===== src/rtl/fp_pkg.sv =====
// Shared types and defaults for the FP normalizer.
// Holds default widths, the state enum and the packed float layout.
package fp_pkg;

  localparam int MANT_W_D = 24;
  localparam int EXP_W_D  = 8;

  localparam logic [EXP_W_D-1:0] EXP_ONES = '1;

  typedef enum logic [1:0] {
    IDLE = 2'd0,
    NORM = 2'd1,
    DONE = 2'd2
  } state_t;

  typedef struct packed {
    logic                  sign;
    logic [EXP_W_D-1:0]    exp;
    logic [MANT_W_D-2:0]   frac;
  } fp_word_t;

endpackage


===== src/rtl/fp_normalizer_if.sv =====
// Handshake and data bundle between the ALU, normalizer and consumer.
// The slave side is the normalizer; the master side is the environment.
interface fp_normalizer_if
  import fp_pkg::*;
#(
  parameter int MANT_W = MANT_W_D,
  parameter int EXP_W  = EXP_W_D
) ();

  logic                    in_valid;
  logic                    in_ready;
  logic [MANT_W-1:0]       aligned_result;
  logic                    carry_out;
  logic                    aligned_sign;
  logic [EXP_W-1:0]        exponent_in;
  logic                    out_valid;
  logic                    out_ready;
  logic [EXP_W+MANT_W-1:0] result;
  logic                    overflow;
  logic [4:0]              shift_count;

  modport slave (
    input  in_valid, aligned_result, carry_out,
    input  aligned_sign, exponent_in, out_ready,
    output in_ready, out_valid, result,
    output overflow, shift_count
  );

  modport master (
    output in_valid, aligned_result, carry_out,
    output aligned_sign, exponent_in, out_ready,
    input  in_ready, out_valid, result,
    input  overflow, shift_count
  );

endinterface


===== src/rtl/fp_pack.sv =====
// Combinational packer: exponent select and IEEE field concatenation.
// A clear hidden bit always packs as exponent 0 (denormal or zero).
module fp_pack
  import fp_pkg::*;
#(
  parameter int MANT_W = MANT_W_D,
  parameter int EXP_W  = EXP_W_D
) (
  input  logic                    sign,
  input  logic [EXP_W-1:0]        exp,
  input  logic [MANT_W-1:0]       mant,
  input  logic                    ovf,
  output logic [EXP_W+MANT_W-1:0] word
);

  logic [EXP_W-1:0] exp_sel;

  always_comb begin
    exp_sel = '0;
    if (mant[MANT_W-1]) begin
      exp_sel = (exp == '0) ? EXP_W'(1) : exp;
    end
  end

  always_comb begin
    word = '0;
    if (ovf) begin
      word = {sign, {EXP_W{1'b1}}, {(MANT_W-1){1'b0}}};
    end else begin
      word = {sign, exp_sel, mant[MANT_W-2:0]};
    end
  end

endmodule


===== src/rtl/fp_normalizer.sv =====
// Post-ALU normalizer: carry fix-up, left-shift normalize, pack.
// One result in flight; a new operand is taken only in IDLE.
module fp_normalizer
  import fp_pkg::*;
#(
  parameter int MANT_W = MANT_W_D,
  parameter int EXP_W  = EXP_W_D
) (
  input logic             clk,
  input logic             rst_n,
  fp_normalizer_if.slave  bus
);

  localparam logic [EXP_W-1:0] ONES = '1;

  state_t            state;
  logic [MANT_W-1:0] mant;
  logic [EXP_W-1:0]  exp_q;
  logic              sign_q;
  logic              ovf_q;
  logic [4:0]        sc_q;

  assign bus.in_ready    = (state == IDLE);
  assign bus.out_valid   = (state == DONE);
  assign bus.overflow    = ovf_q;
  assign bus.shift_count = sc_q;

  always_ff @(posedge clk or negedge rst_n) begin
    if (!rst_n) begin
      state  <= IDLE;
      mant   <= '0;
      exp_q  <= '0;
      sign_q <= 1'b0;
      ovf_q  <= 1'b0;
      sc_q   <= '0;
    end else begin
      unique case (state)
        IDLE: begin
          if (bus.in_valid) begin
            sc_q   <= '0;
            ovf_q  <= 1'b0;
            sign_q <= bus.aligned_sign;
            mant   <= bus.aligned_result;
            exp_q  <= bus.exponent_in;
            state  <= NORM;
            if (bus.carry_out) begin
              mant  <= {1'b1,
                        bus.aligned_result[MANT_W-1:1]};
              exp_q <= bus.exponent_in + 1'b1;
              ovf_q <= (bus.exponent_in >= ONES - 1'b1);
              state <= DONE;
            end else if (bus.aligned_result == '0) begin
              exp_q  <= '0;
              sign_q <= 1'b0;
              state  <= DONE;
            end else if (bus.exponent_in == '0) begin
              state <= DONE;
            end
          end
        end
        NORM: begin
          // exp==1 with no hidden bit stops as a denormal
          if (mant[MANT_W-1] || exp_q == EXP_W'(1)) begin
            state <= DONE;
          end else begin
            mant  <= mant << 1;
            exp_q <= exp_q - 1'b1;
            sc_q  <= sc_q + 5'd1;
          end
        end
        DONE: begin
          if (bus.out_ready) state <= IDLE;
        end
        default: state <= IDLE;
      endcase
    end
  end

  fp_pack #(
    .MANT_W (MANT_W),
    .EXP_W  (EXP_W)
  ) u_pack (
    .sign (sign_q),
    .exp  (exp_q),
    .mant (mant),
    .ovf  (ovf_q),
    .word (bus.result)
  );

endmodule


===== src/flat_wrapper.sv =====
// flat-port wrapper written by rule: the top's interface ports become plain ports
module fp_normalizer_flat import fp_pkg::*;
#(
  parameter int MANT_W = MANT_W_D,
  parameter int EXP_W  = EXP_W_D
)
  (clk, rst_n, bus_in_valid, bus_aligned_result, bus_carry_out, bus_aligned_sign, bus_exponent_in, bus_out_ready, bus_in_ready, bus_out_valid, bus_result, bus_overflow, bus_shift_count);
  fp_normalizer_if #(.MANT_W(MANT_W), .EXP_W(EXP_W)) bus_i ();
  input logic clk;
  input logic rst_n;
  input wire logic [$bits(bus_i.in_valid)-1:0] bus_in_valid;
  input wire logic [$bits(bus_i.aligned_result)-1:0] bus_aligned_result;
  input wire logic [$bits(bus_i.carry_out)-1:0] bus_carry_out;
  input wire logic [$bits(bus_i.aligned_sign)-1:0] bus_aligned_sign;
  input wire logic [$bits(bus_i.exponent_in)-1:0] bus_exponent_in;
  input wire logic [$bits(bus_i.out_ready)-1:0] bus_out_ready;
  output wire logic [$bits(bus_i.in_ready)-1:0] bus_in_ready;
  output wire logic [$bits(bus_i.out_valid)-1:0] bus_out_valid;
  output wire logic [$bits(bus_i.result)-1:0] bus_result;
  output wire logic [$bits(bus_i.overflow)-1:0] bus_overflow;
  output wire logic [$bits(bus_i.shift_count)-1:0] bus_shift_count;
  assign bus_i.in_valid = bus_in_valid;
  assign bus_i.aligned_result = bus_aligned_result;
  assign bus_i.carry_out = bus_carry_out;
  assign bus_i.aligned_sign = bus_aligned_sign;
  assign bus_i.exponent_in = bus_exponent_in;
  assign bus_i.out_ready = bus_out_ready;
  assign bus_in_ready = bus_i.in_ready;
  assign bus_out_valid = bus_i.out_valid;
  assign bus_result = bus_i.result;
  assign bus_overflow = bus_i.overflow;
  assign bus_shift_count = bus_i.shift_count;
  fp_normalizer #(.MANT_W(MANT_W), .EXP_W(EXP_W)) u_core (.clk(clk), .rst_n(rst_n), .bus(bus_i));
endmodule

===== config.mk =====
export PLATFORM = asap7
export DESIGN_NAME = fp_normalizer_flat
export DESIGN_NICKNAME = d
export VERILOG_FILES = /design/src/rtl/fp_pkg.sv /design/src/rtl/fp_normalizer_if.sv /design/src/rtl/fp_pack.sv /design/src/rtl/fp_normalizer.sv /design/src/flat_wrapper.sv
export SDC_FILE = /design/constraint.sdc
export NUM_CORES = 1
export LEC_CHECK = 0
export BUFFER_PORTS_ARGS = -buffer_cell BUFx4_ASAP7_75t_R
export CORE_ASPECT_RATIO = 1.5
export CORE_MARGIN = 1
export CORE_UTILIZATION = 55
export CORNER = BC
export DETAILED_ROUTE_END_ITERATION = 7
export GPL_ROUTABILITY_DRIVEN = 1
export PLACE_DENSITY = 0.82
export SYNTH_ARGS = -nofsm -noshare
export SYNTH_HDL_FRONTEND = slang
export SYNTH_HIERARCHICAL = 1
export SYNTH_MINIMUM_KEEP_SIZE = 0
export SYNTH_SLANG_ARGS = --single-unit

===== constraint.sdc =====
# times in ps, capacitances in fF
create_clock -name clk -period 292 [get_ports clk]
set_input_delay 58.4 -clock clk [delete_from_list [all_inputs] [get_ports clk]]
set_output_delay 58.4 -clock clk [all_outputs]
set_load 2 [all_outputs]

==> results of run 1 <==
[synth_stat cells (2+ instances only)]
cell type	instances
DFFASRHQNx1	41
OR4x1	6
NOR2x1	5
AND3x1	11
OA21x2	5
AND5x1	2
AO32x1	26
AND2x2	53
OR3x1	9
AO221x1	2
AO21x1	66
BUFx6f	3
BUFx3	2
OR5x1	4
INVx1	46
AND4x1	6
OR2x2	2
AOI211x1	3
BUFx2	20
OA211x2	3
NAND2x1	10
XNOR2x2	3
OAI21x1	5
[critical path, cell delays in order, from the launching register on]
cell and delay (ps):
DFFASRHQNx1 42, INVx1 34, INVx4 25, AND2x2 25
BUFx4 19
[final cells by class]
type / instances / area, sq um / area share
clock buffer: 6 / 0.539 / 0.0101
clock inverter: 1 / 0.0875 / 0.00163
inverter: 48 / 2.16 / 0.0402
multi-input combinational: 231 / 23.0 / 0.429
sequential: 41 / 15.5 / 0.290
tap: 78 / 2.27 / 0.0424
tie: 41 / 1.79 / 0.0334
timing repair buffer: 81 / 8.21 / 0.153
[final timing paths]
check / cells past startpoint / to / slack (ps)
min in group clk: 3 / u_core/state[1] / 35
setup reg to reg: 5 / u_core/exp_q[7] / 56
hold / removal: 1 / u_core/bus.shift_count[4] / 24
hold reg to reg: 1 / u_core/bus.shift_count[3] / 46
max in group asynchronous: 1 / u_core/mant[11] / 240
setup / recovery: 4 / bus_result[14] / 39
[sequential cells by signal (all words and copies together), names as in the netlist]
name                    flops
u_core/mant                24
u_core/bus.shift_count      5
u_core/bus.overflow         1
u_core/state                2
u_core/exp_q                8
u_core/sign_q               1
[kinds of logic after synthesis]
| group | Yosys count | synth area share |
|---|---|---|
| AOI/OAI and AO/OA | 116 | 0.281 |
| and+or+nand+nor | 111 | 0.242 |
| buffers and inverters | 73 | 0.0987 |
| DFF | 41 | 0.363 |
| xor gates and xnor gates | 4 | 0.0150 |
| other | 1 | 0.00102 |
[metrics by stage]
step | area (sq um) | utilization | hold slack [ps] | setup WS (ps)
final | 53.6 | 0.714 | 23.5 | 38.9
after global routing | 53.6 | 0.714 | 24.1 | 31.7
after CTS | 53.6 | 0.714 | 27.5 | 40.7
after detailed placement | 53.0 | 0.706 | 46.8 | 57.0
after global placement | 53.0 | 0.706 | 45.8 | 58.5
after floorplan | 44.6 | - | 41.5 | 82.9
[layer usage]
layer  vias to the layer above  routed length [um]
M4                          48                 102
M1                        1379                   -
M3                         292                 564
M2                        2002                 326
M5                           0                  44
M6                           0                   0
M7                           -                   0
[power by group through the flow]
stage	Clock [mW]	Combinational [mW]	Sequential, mW
detailed placement	0	0.774	0.393
global placement	0	0.769	0.392
finish	0.113	0.777	0.387
global route	0.119	0.809	0.392
CTS	0.112	0.777	0.387
floorplan	0	0.544	0.386
==> metrics, run 1 <==
status finished clean; P_sw 0.493 mW; static leakage between 20 and 30 nW; CTS clk-pin slew, worst paths 28 ps; die area roughly 120 sq um; CP Class reg2out; post-CTS setup buffer count 0; GRT Max-Usage Layer M3; Die Wd 9.21 um; maximum root-to-sink buffer count 2; CP Data Arrival Time 195 ps; CTS Root Cell BUFx2; routed via count 3,721; GR Util M4 0.0277; Seq pwr share 0.303; fmax just under 4000 MHz; Worst Clk Skew 3.33 ps; most frequent cells in the layout BUFx4, AO21x1, AND2x2, INVx1; number of global-route vias before repair ~3,500; largest net degree at the start of global routing 42; final non-filler cell total 527; # resized after CTS 0; Synth cell types 36; 1st-pass router iterations 4; hpwl dp about 770 um; placed cell count 520; Post-synth top flop DFFASRHQNx1; period utilization 0.867; most common cell after layout, fill and taps aside BUFx4; Nets 487; worst r2r src u_core/exp_q[6]; M3 GRT Util 0.244; ant diodes 0; Max VDD drop 6.37 mV; Combinational Power Share 0.608; Final Power approximately 1.3 mW; RePlAce Congestion 0.551; I/O pin count 78; Sw Ratio 0.386; Slew @ Worst Pin 98.2 ps; final setup TNS 0 ps; syn_area_per_cell about 0.12 sq um; pwr dens 23,800 nW/um^2; Int Pwr 0.784 mW; fillcell total 439; Yosys reg bits between 40 and 50; share of cells above drive strength 1 0.365; Core ar. 75.1 sq um; worst path required time 234 ps; H-tree levels 2; clock sink total between 40 and 50; CP Max Fanout 23; worst min path class in2async; Worst Setup SP u_core/bus.overflow; M2 usage 0.224; Syn Std Cell Area 42.8 sq um; initial core utilization 0.571; startpoint types flip-flop; WL/cell 1.97 um; Max-Cap Viols 0; Worst slew margin 0.693; Inserted Clock Buffers 5; crit path capture type output port; clock latency on the worst-skew pair between 40 and 50 ps; fin crit period 253 ps; Initial DRC Count between 50 and 60; DRC violations left 0; sequential fraction of the synthesis area 0.363; Port Buffers 77; P&R area growth vs syn 25.2%; Die H 12.8 um; unrepaired setup endpoints after global routing false; async set or reset register ratio after synthesis 1.00; clock share of power 0.088; top cell type's share of synthesized area 0.363; Cell Rows 39; CTS tree built; Post-DRT Antenna Nets 0; max-slew violations 0; final hold violation count 0; CTS Hold Bufs 0; GRT Total Usage 0.109; synth warn 34; first-pass GRT wire length roughly 1700 um; WL final 1040 um; Final Setup Violations 0; synth top area cells DFFASRHQNx1, AO21x1, AND2x2; Syn Inst Count 346; Vias/cell 7.06; gr ovfl total 0; area leader, netlist DFFASRHQNx1
Power figures use the tool's default switching activity.
==> run 2: changes to the inputs <==
Settings changed: BUFFER_PORTS_ARGS -buffer_cell BUFx4_ASAP7_75t_R to unset, DONT_BUFFER_PORTS set to 1, PLACE_DENSITY 0.82 to 0.73.
==> metrics, run 2 (synthesis gave the netlist of run 1 again) <==
status finished clean (unchanged); final hold violation count 0 (unchanged); worst r2r path cells 5 (unchanged); Hold Startpoint bus_out_ready; pwr dens 23,900 nW/um^2 (was 23,800 nW/um^2); Worst slew margin 0.578 (was 0.693); first-pass GRT wire length 1550 um (was 1670 um); H-tree levels 2 (unchanged); final setup TNS 0 ps (unchanged); CTS Root Cell BUFx2 (unchanged); RePlAce Congestion 0.556 (was 0.551); clock latency on the worst-skew pair 43 ps (was 41 ps); Initial DRC Count 75 (was 59); WL/cell 2.16 um (was 1.97 um); die area 118 sq um (unchanged); Cell Rows 39 (unchanged); placed cell count 442 (was 520); Port Buffers 0 (was 77); hold slack 17.0 ps (was 23.5 ps); Worst Hold Endpoint u_core/state[1]; CTS tree built (unchanged); max reg flops 24 (unchanged); R2R setup slack 39 ps (was 56 ps); worst r2r dst u_core/exp_q[7] (unchanged); Max VDD drop 5.39 mV (was 6.37 mV); Nets 410 (was 487); Die Wd 9.21 um (unchanged); Final Setup Violations 0 (unchanged); GRT Total Usage 0.101 (was 0.109); unrepaired setup endpoints after global routing false (unchanged); crit path capture type flip-flop (was output port); number of global-route vias before repair 3,093 (was 3,496); static leakage 22.8 nW (was 28.6 nW); Worst Clk Skew 4.54 ps (was 3.33 ps); CTS clk-pin slew, worst paths 31 ps (was 28 ps); final non-filler cell total 451 (was 527); I/O pin count 78 (unchanged); Vias/cell 7.52 (was 7.06); CP Max Fanout 35 (was 23); Final Power 1.10 mW (was 1.28 mW); most common cell after layout, fill and taps aside AO21x1 (was BUFx4); initial core utilization 0.571 (unchanged); # resized after CTS 0 (unchanged); most frequent cells in the layout AO21x1, AND2x2, INVx1, DFFASRHQNx1, TIEHIx1 (was BUFx4, AO21x1, AND2x2, INVx1); worst r2r src u_core/state[0] (was u_core/exp_q[6]); 1st-pass router iterations 4 (unchanged); hpwl dp 731 um (was 774 um); clock sink total 41 (unchanged); final instance area 45.9 sq um (was 53.6 sq um); share of cells above drive strength 1 0.236 (was 0.365); Setup WS pre-CTS 53.6 ps (was 57.0 ps); max-slew violations 0 (unchanged); period utilization 0.866 (was 0.867); fmax 3960 MHz (was 3950 MHz); worst path required time 324 ps (was 234 ps); ant diodes 0 (unchanged); maximum root-to-sink buffer count 2 (unchanged); P&R area growth vs syn 7.22% (was 25.2%); Most flops, register u_core/mant (unchanged); fin crit period 253 ps (about the same); routed via count 3,390 (was 3,721); Final Util 0.612 (was 0.714); Slew @ Worst Pin 135 ps (was 98.2 ps); Post-DRT Antenna Nets 0 (unchanged); Max-Cap Viols 0 (unchanged); DRC violations left 0 (unchanged); placed cell area 45.1 sq um (was 53.0 sq um); CP Data Arrival Time 285 ps (was 195 ps); gr ovfl total 0 (unchanged); worst min path class in2reg (was in2async); CP Class reg2reg (was reg2out); Inserted Clock Buffers 5 (unchanged); worst setup margin 39.2 ps (was 38.9 ps); Core ar. 75.1 sq um (unchanged); largest net degree at the start of global routing 42 (unchanged); worst hold path depth 2; fillcell total 441 (was 439); WL final 973 um (was 1040 um); startpoint types flip-flop (unchanged); Die H 12.8 um (unchanged)
-- run 2: worst max-delay path by stage --
stage	from	endpoint	slack, ps	depth (start not counted)
after floorplan	bus_aligned_result[16]	u_core/exp_q[1]	83	5
after global placement	u_core/state[0]	u_core/exp_q[7]	59	5
after detailed placement	u_core/state[0]	u_core/exp_q[7]	54	5
after CTS	u_core/state[0]	u_core/exp_q[7]	52	5
after global routing	u_core/state[0]	u_core/exp_q[7]	41	5
final	u_core/state[0]	u_core/exp_q[7]	39	5
-- run 2: critical path: stages (launching register included) --
cell and delay, ps:
DFFASRHQNx1 61, AND2x2 42, NAND2x1 20, OA21x2 53
OA211x2 35, OR3x1 12
-- run 2: area by class of cell --
type	instances	area, sq um	area share
Tap cell	78	2.27	0.0495
Clock inverter	2	0.204	0.00444
Inverter	48	2.16	0.0470
Sequential cell	41	15.5	0.338
Multi-Input combinational cell	231	23.0	0.501
Tie cell	41	1.79	0.0390
Timing Repair Buffer	4	0.335	0.00730
Clock buffer	6	0.598	0.0130
-- run 2: metal layers --
metal	routed length, um	GRT usage	part of all wire
M5	48	0.0324	0.049
M2	310	0.201	0.32
M7	0	0	0
M3	507	0.222	0.52
M6	0	0	0
M4	107	0.0376	0.11
-- run 2: repair_timing --
item | 4_1_cts | 5_1_grt
setup buffers | 0 | 0
hold buffers | 1 | 0
endpoints found under the hold margin | 41 | 0
-- run 2: report_power, final --
| group | internal, mW | switching, mW |
|---|---|---|
| clock | 0.0530 | 0.0822 |
| combinational | 0.254 | 0.324 |
| sequential | 0.329 | 0.0581 |
| total | 0.636 | 0.464 |
==> run 3: changes to the inputs <==
Settings changed: CORE_UTILIZATION 55 to 65, PLACE_DENSITY 0.73 to 0.84.
==> metrics, run 3 (synthesis gave the netlist of run 1 again) <==
fin crit period 239 ps (was 253 ps); worst r2r dst u_core/mant[13] (was u_core/exp_q[7]); CP Class reg2out (was reg2reg); worst min path class in2reg (unchanged); Worst Clk Skew 3.63 ps (was 4.54 ps); status finished clean (unchanged); hold slack 18.6 ps (was 17.0 ps); static leakage 23.0 nW (was 22.8 nW); RePlAce Congestion 0.561 (was 0.556); Port Buffers 0 (unchanged); CP Data Arrival Time 181 ps (was 285 ps); max reg flops 24 (unchanged); R2R setup slack 55 ps (was 39 ps); Nets 411 (was 410); ant diodes 0 (unchanged); most frequent cells in the layout AO21x1, AND2x2, INVx1, DFFASRHQNx1, TIEHIx1 (unchanged); fmax 4180 MHz (was 3960 MHz); routed via count 3,311 (was 3,390); M4 WL 125 um (was 107 um); gr ovfl total 0 (unchanged); largest net degree at the start of global routing 42 (unchanged); DRC violations left 0 (unchanged); WL/cell 2.06 um (was 2.16 um); Die H 11.9 um (was 12.8 um); period utilization 0.820 (was 0.866); CP Max Fanout 6 (was 35); worst r2r path cells 6 (was 5); final hold violation count 0 (unchanged); Inserted Clock Buffers 5 (unchanged); 1st-pass router iterations 4 (unchanged); footprint of the multi-input gates 23.0 sq um (unchanged); most common cell after layout, fill and taps aside AO21x1 (unchanged); worst r2r src u_core/exp_q[6] (was u_core/state[0]); Cell Rows 36 (was 39); CTS clk-pin slew, worst paths 29 ps (was 31 ps); H-tree levels 2 (unchanged); Core ar. 64.0 sq um (was 75.1 sq um); P_sw 0.453 mW (was 0.464 mW); hpwl dp 705 um (was 731 um); crit path capture type output port (was flip-flop); first-pass GRT wire length 1430 um (was 1550 um); die area 103 sq um (was 118 sq um); fillcell total 362 (was 441); I/O pin count 78 (unchanged); Final Util 0.718 (was 0.612); Final Setup Violations 0 (unchanged); Seq. cell area 15.5 sq um (unchanged); Setup WS pre-CTS 62.7 ps (was 53.6 ps); final non-filler cell total 446 (was 451); CTS tree built (unchanged); Initial DRC Count 96 (was 75); max-slew violations 0 (unchanged); CTS Root Cell BUFx2 (unchanged); Most flops, register u_core/mant (unchanged); Sw Ratio 0.407 (was 0.422); clock sink total 41 (unchanged); placed cell count 437 (was 442); final setup TNS 0 ps (unchanged); Int Pwr 0.659 mW (was 0.636 mW); GRT Total Usage 0.109 (was 0.101); worst path required time 234 ps (was 324 ps); clock share of power 0.132 (was 0.123); pwr dens 24,200 nW/um^2 (was 23,900 nW/um^2); Slew @ Worst Pin 134 ps (was 135 ps); Max VDD drop 4.49 mV (was 5.39 mV); Vias/cell 7.42 (was 7.52); placed cell area 45.0 sq um (was 45.1 sq um); Max-Cap Viols 0 (unchanged); CP endpoint bus_result[23] (was u_core/exp_q[7]); post-CTS setup buffer count 0 (unchanged); Die Wd 8.63 um (was 9.21 um); Final Power 1.11 mW (was 1.10 mW); worst setup margin 52.7 ps (was 39.2 ps); share of cells above drive strength 1 0.238 (was 0.236); Seq pwr share 0.349 (was 0.352); Worst Setup SP u_core/exp_q[1] (was u_core/state[0]); WL final 917 um (was 973 um); Combinational Power Share 0.520 (was 0.525); M3 wire len 477 um (was 507 um); startpoint types flip-flop (unchanged); P&R area growth vs syn 7.28% (was 7.22%); unrepaired setup endpoints after global routing false (unchanged); Worst slew margin 0.580 (was 0.578); maximum root-to-sink buffer count 2 (unchanged); Post-DRT Antenna Nets 0 (unchanged); final instance area 46.0 sq um (was 45.9 sq um); # resized after CTS 0 (unchanged); clock latency on the worst-skew pair 40 ps (was 43 ps); number of global-route vias before repair 3,013 (was 3,093); wire length on M2 261 um (was 310 um); initial core utilization 0.669 (was 0.571)
run 3: cell count changes in the layout (fill, tap and decap cells not counted):
| cell | previous run | this run |
|---|---|---|
| BUFx12 | 1 | 2 |
| BUFx3 | 3 | 4 |
| INVx4 | 1 | 2 |
| INVx5 | 2 | 0 |
run 3: metal layers:
metal	track usage	share of wire
M4	0.0393	0.14
M5	0.0371	0.058
M7	0	0
M3	0.245	0.52
M2	0.211	0.28
M6	0	0
run 3: power groups by stage:
stage	sequential [mW]	combinational, mW	clock [mW]
detailed placement	0.393	0.574	0
global placement	0.392	0.569	0
CTS	0.387	0.580	0.145
floorplan	0.386	0.544	0
finish	0.388	0.578	0.146
global route	0.392	0.605	0.151
run 3: what timing repair did:
item | CTS | global route
hold endpoints to repair | 41 | 0
hold buffers | 1 | 0
endpoints found under the setup margin | 0 | 0
run 3: worst max-delay path: stages, from the launching register on:
cell and delay [ps]:
DFFASRHQNx1 61, INVx1 18, OR4x1 32, OAI21x1 10
AO21x2 18
run 3: worst min-delay path by stage:
stage	startpoint	endpoint	slack, ps	cells past startpoint
floorplan	rst_n	u_core/bus.overflow	41	0
CTS	bus_out_ready	u_core/state[1]	19	2
detailed placement	rst_n	u_core/bus.shift_count[2]	42	0
global placement	rst_n	u_core/bus.shift_count[4]	42	0
finish	bus_out_ready	u_core/state[1]	19	2
global route	bus_out_ready	u_core/state[1]	17	2
run 3: final cells by class:
class | instances | area share
Tap cell | 72 | 0.0457
Sequential cell | 41 | 0.338
Multi-Input combinational cell | 231 | 0.501
Clock buffer | 7 | 0.0181
Clock inverter | 1 | 0.00190
Timing Repair Buffer | 5 | 0.00920
Inverter | 48 | 0.0470
Tie cell | 41 | 0.0390
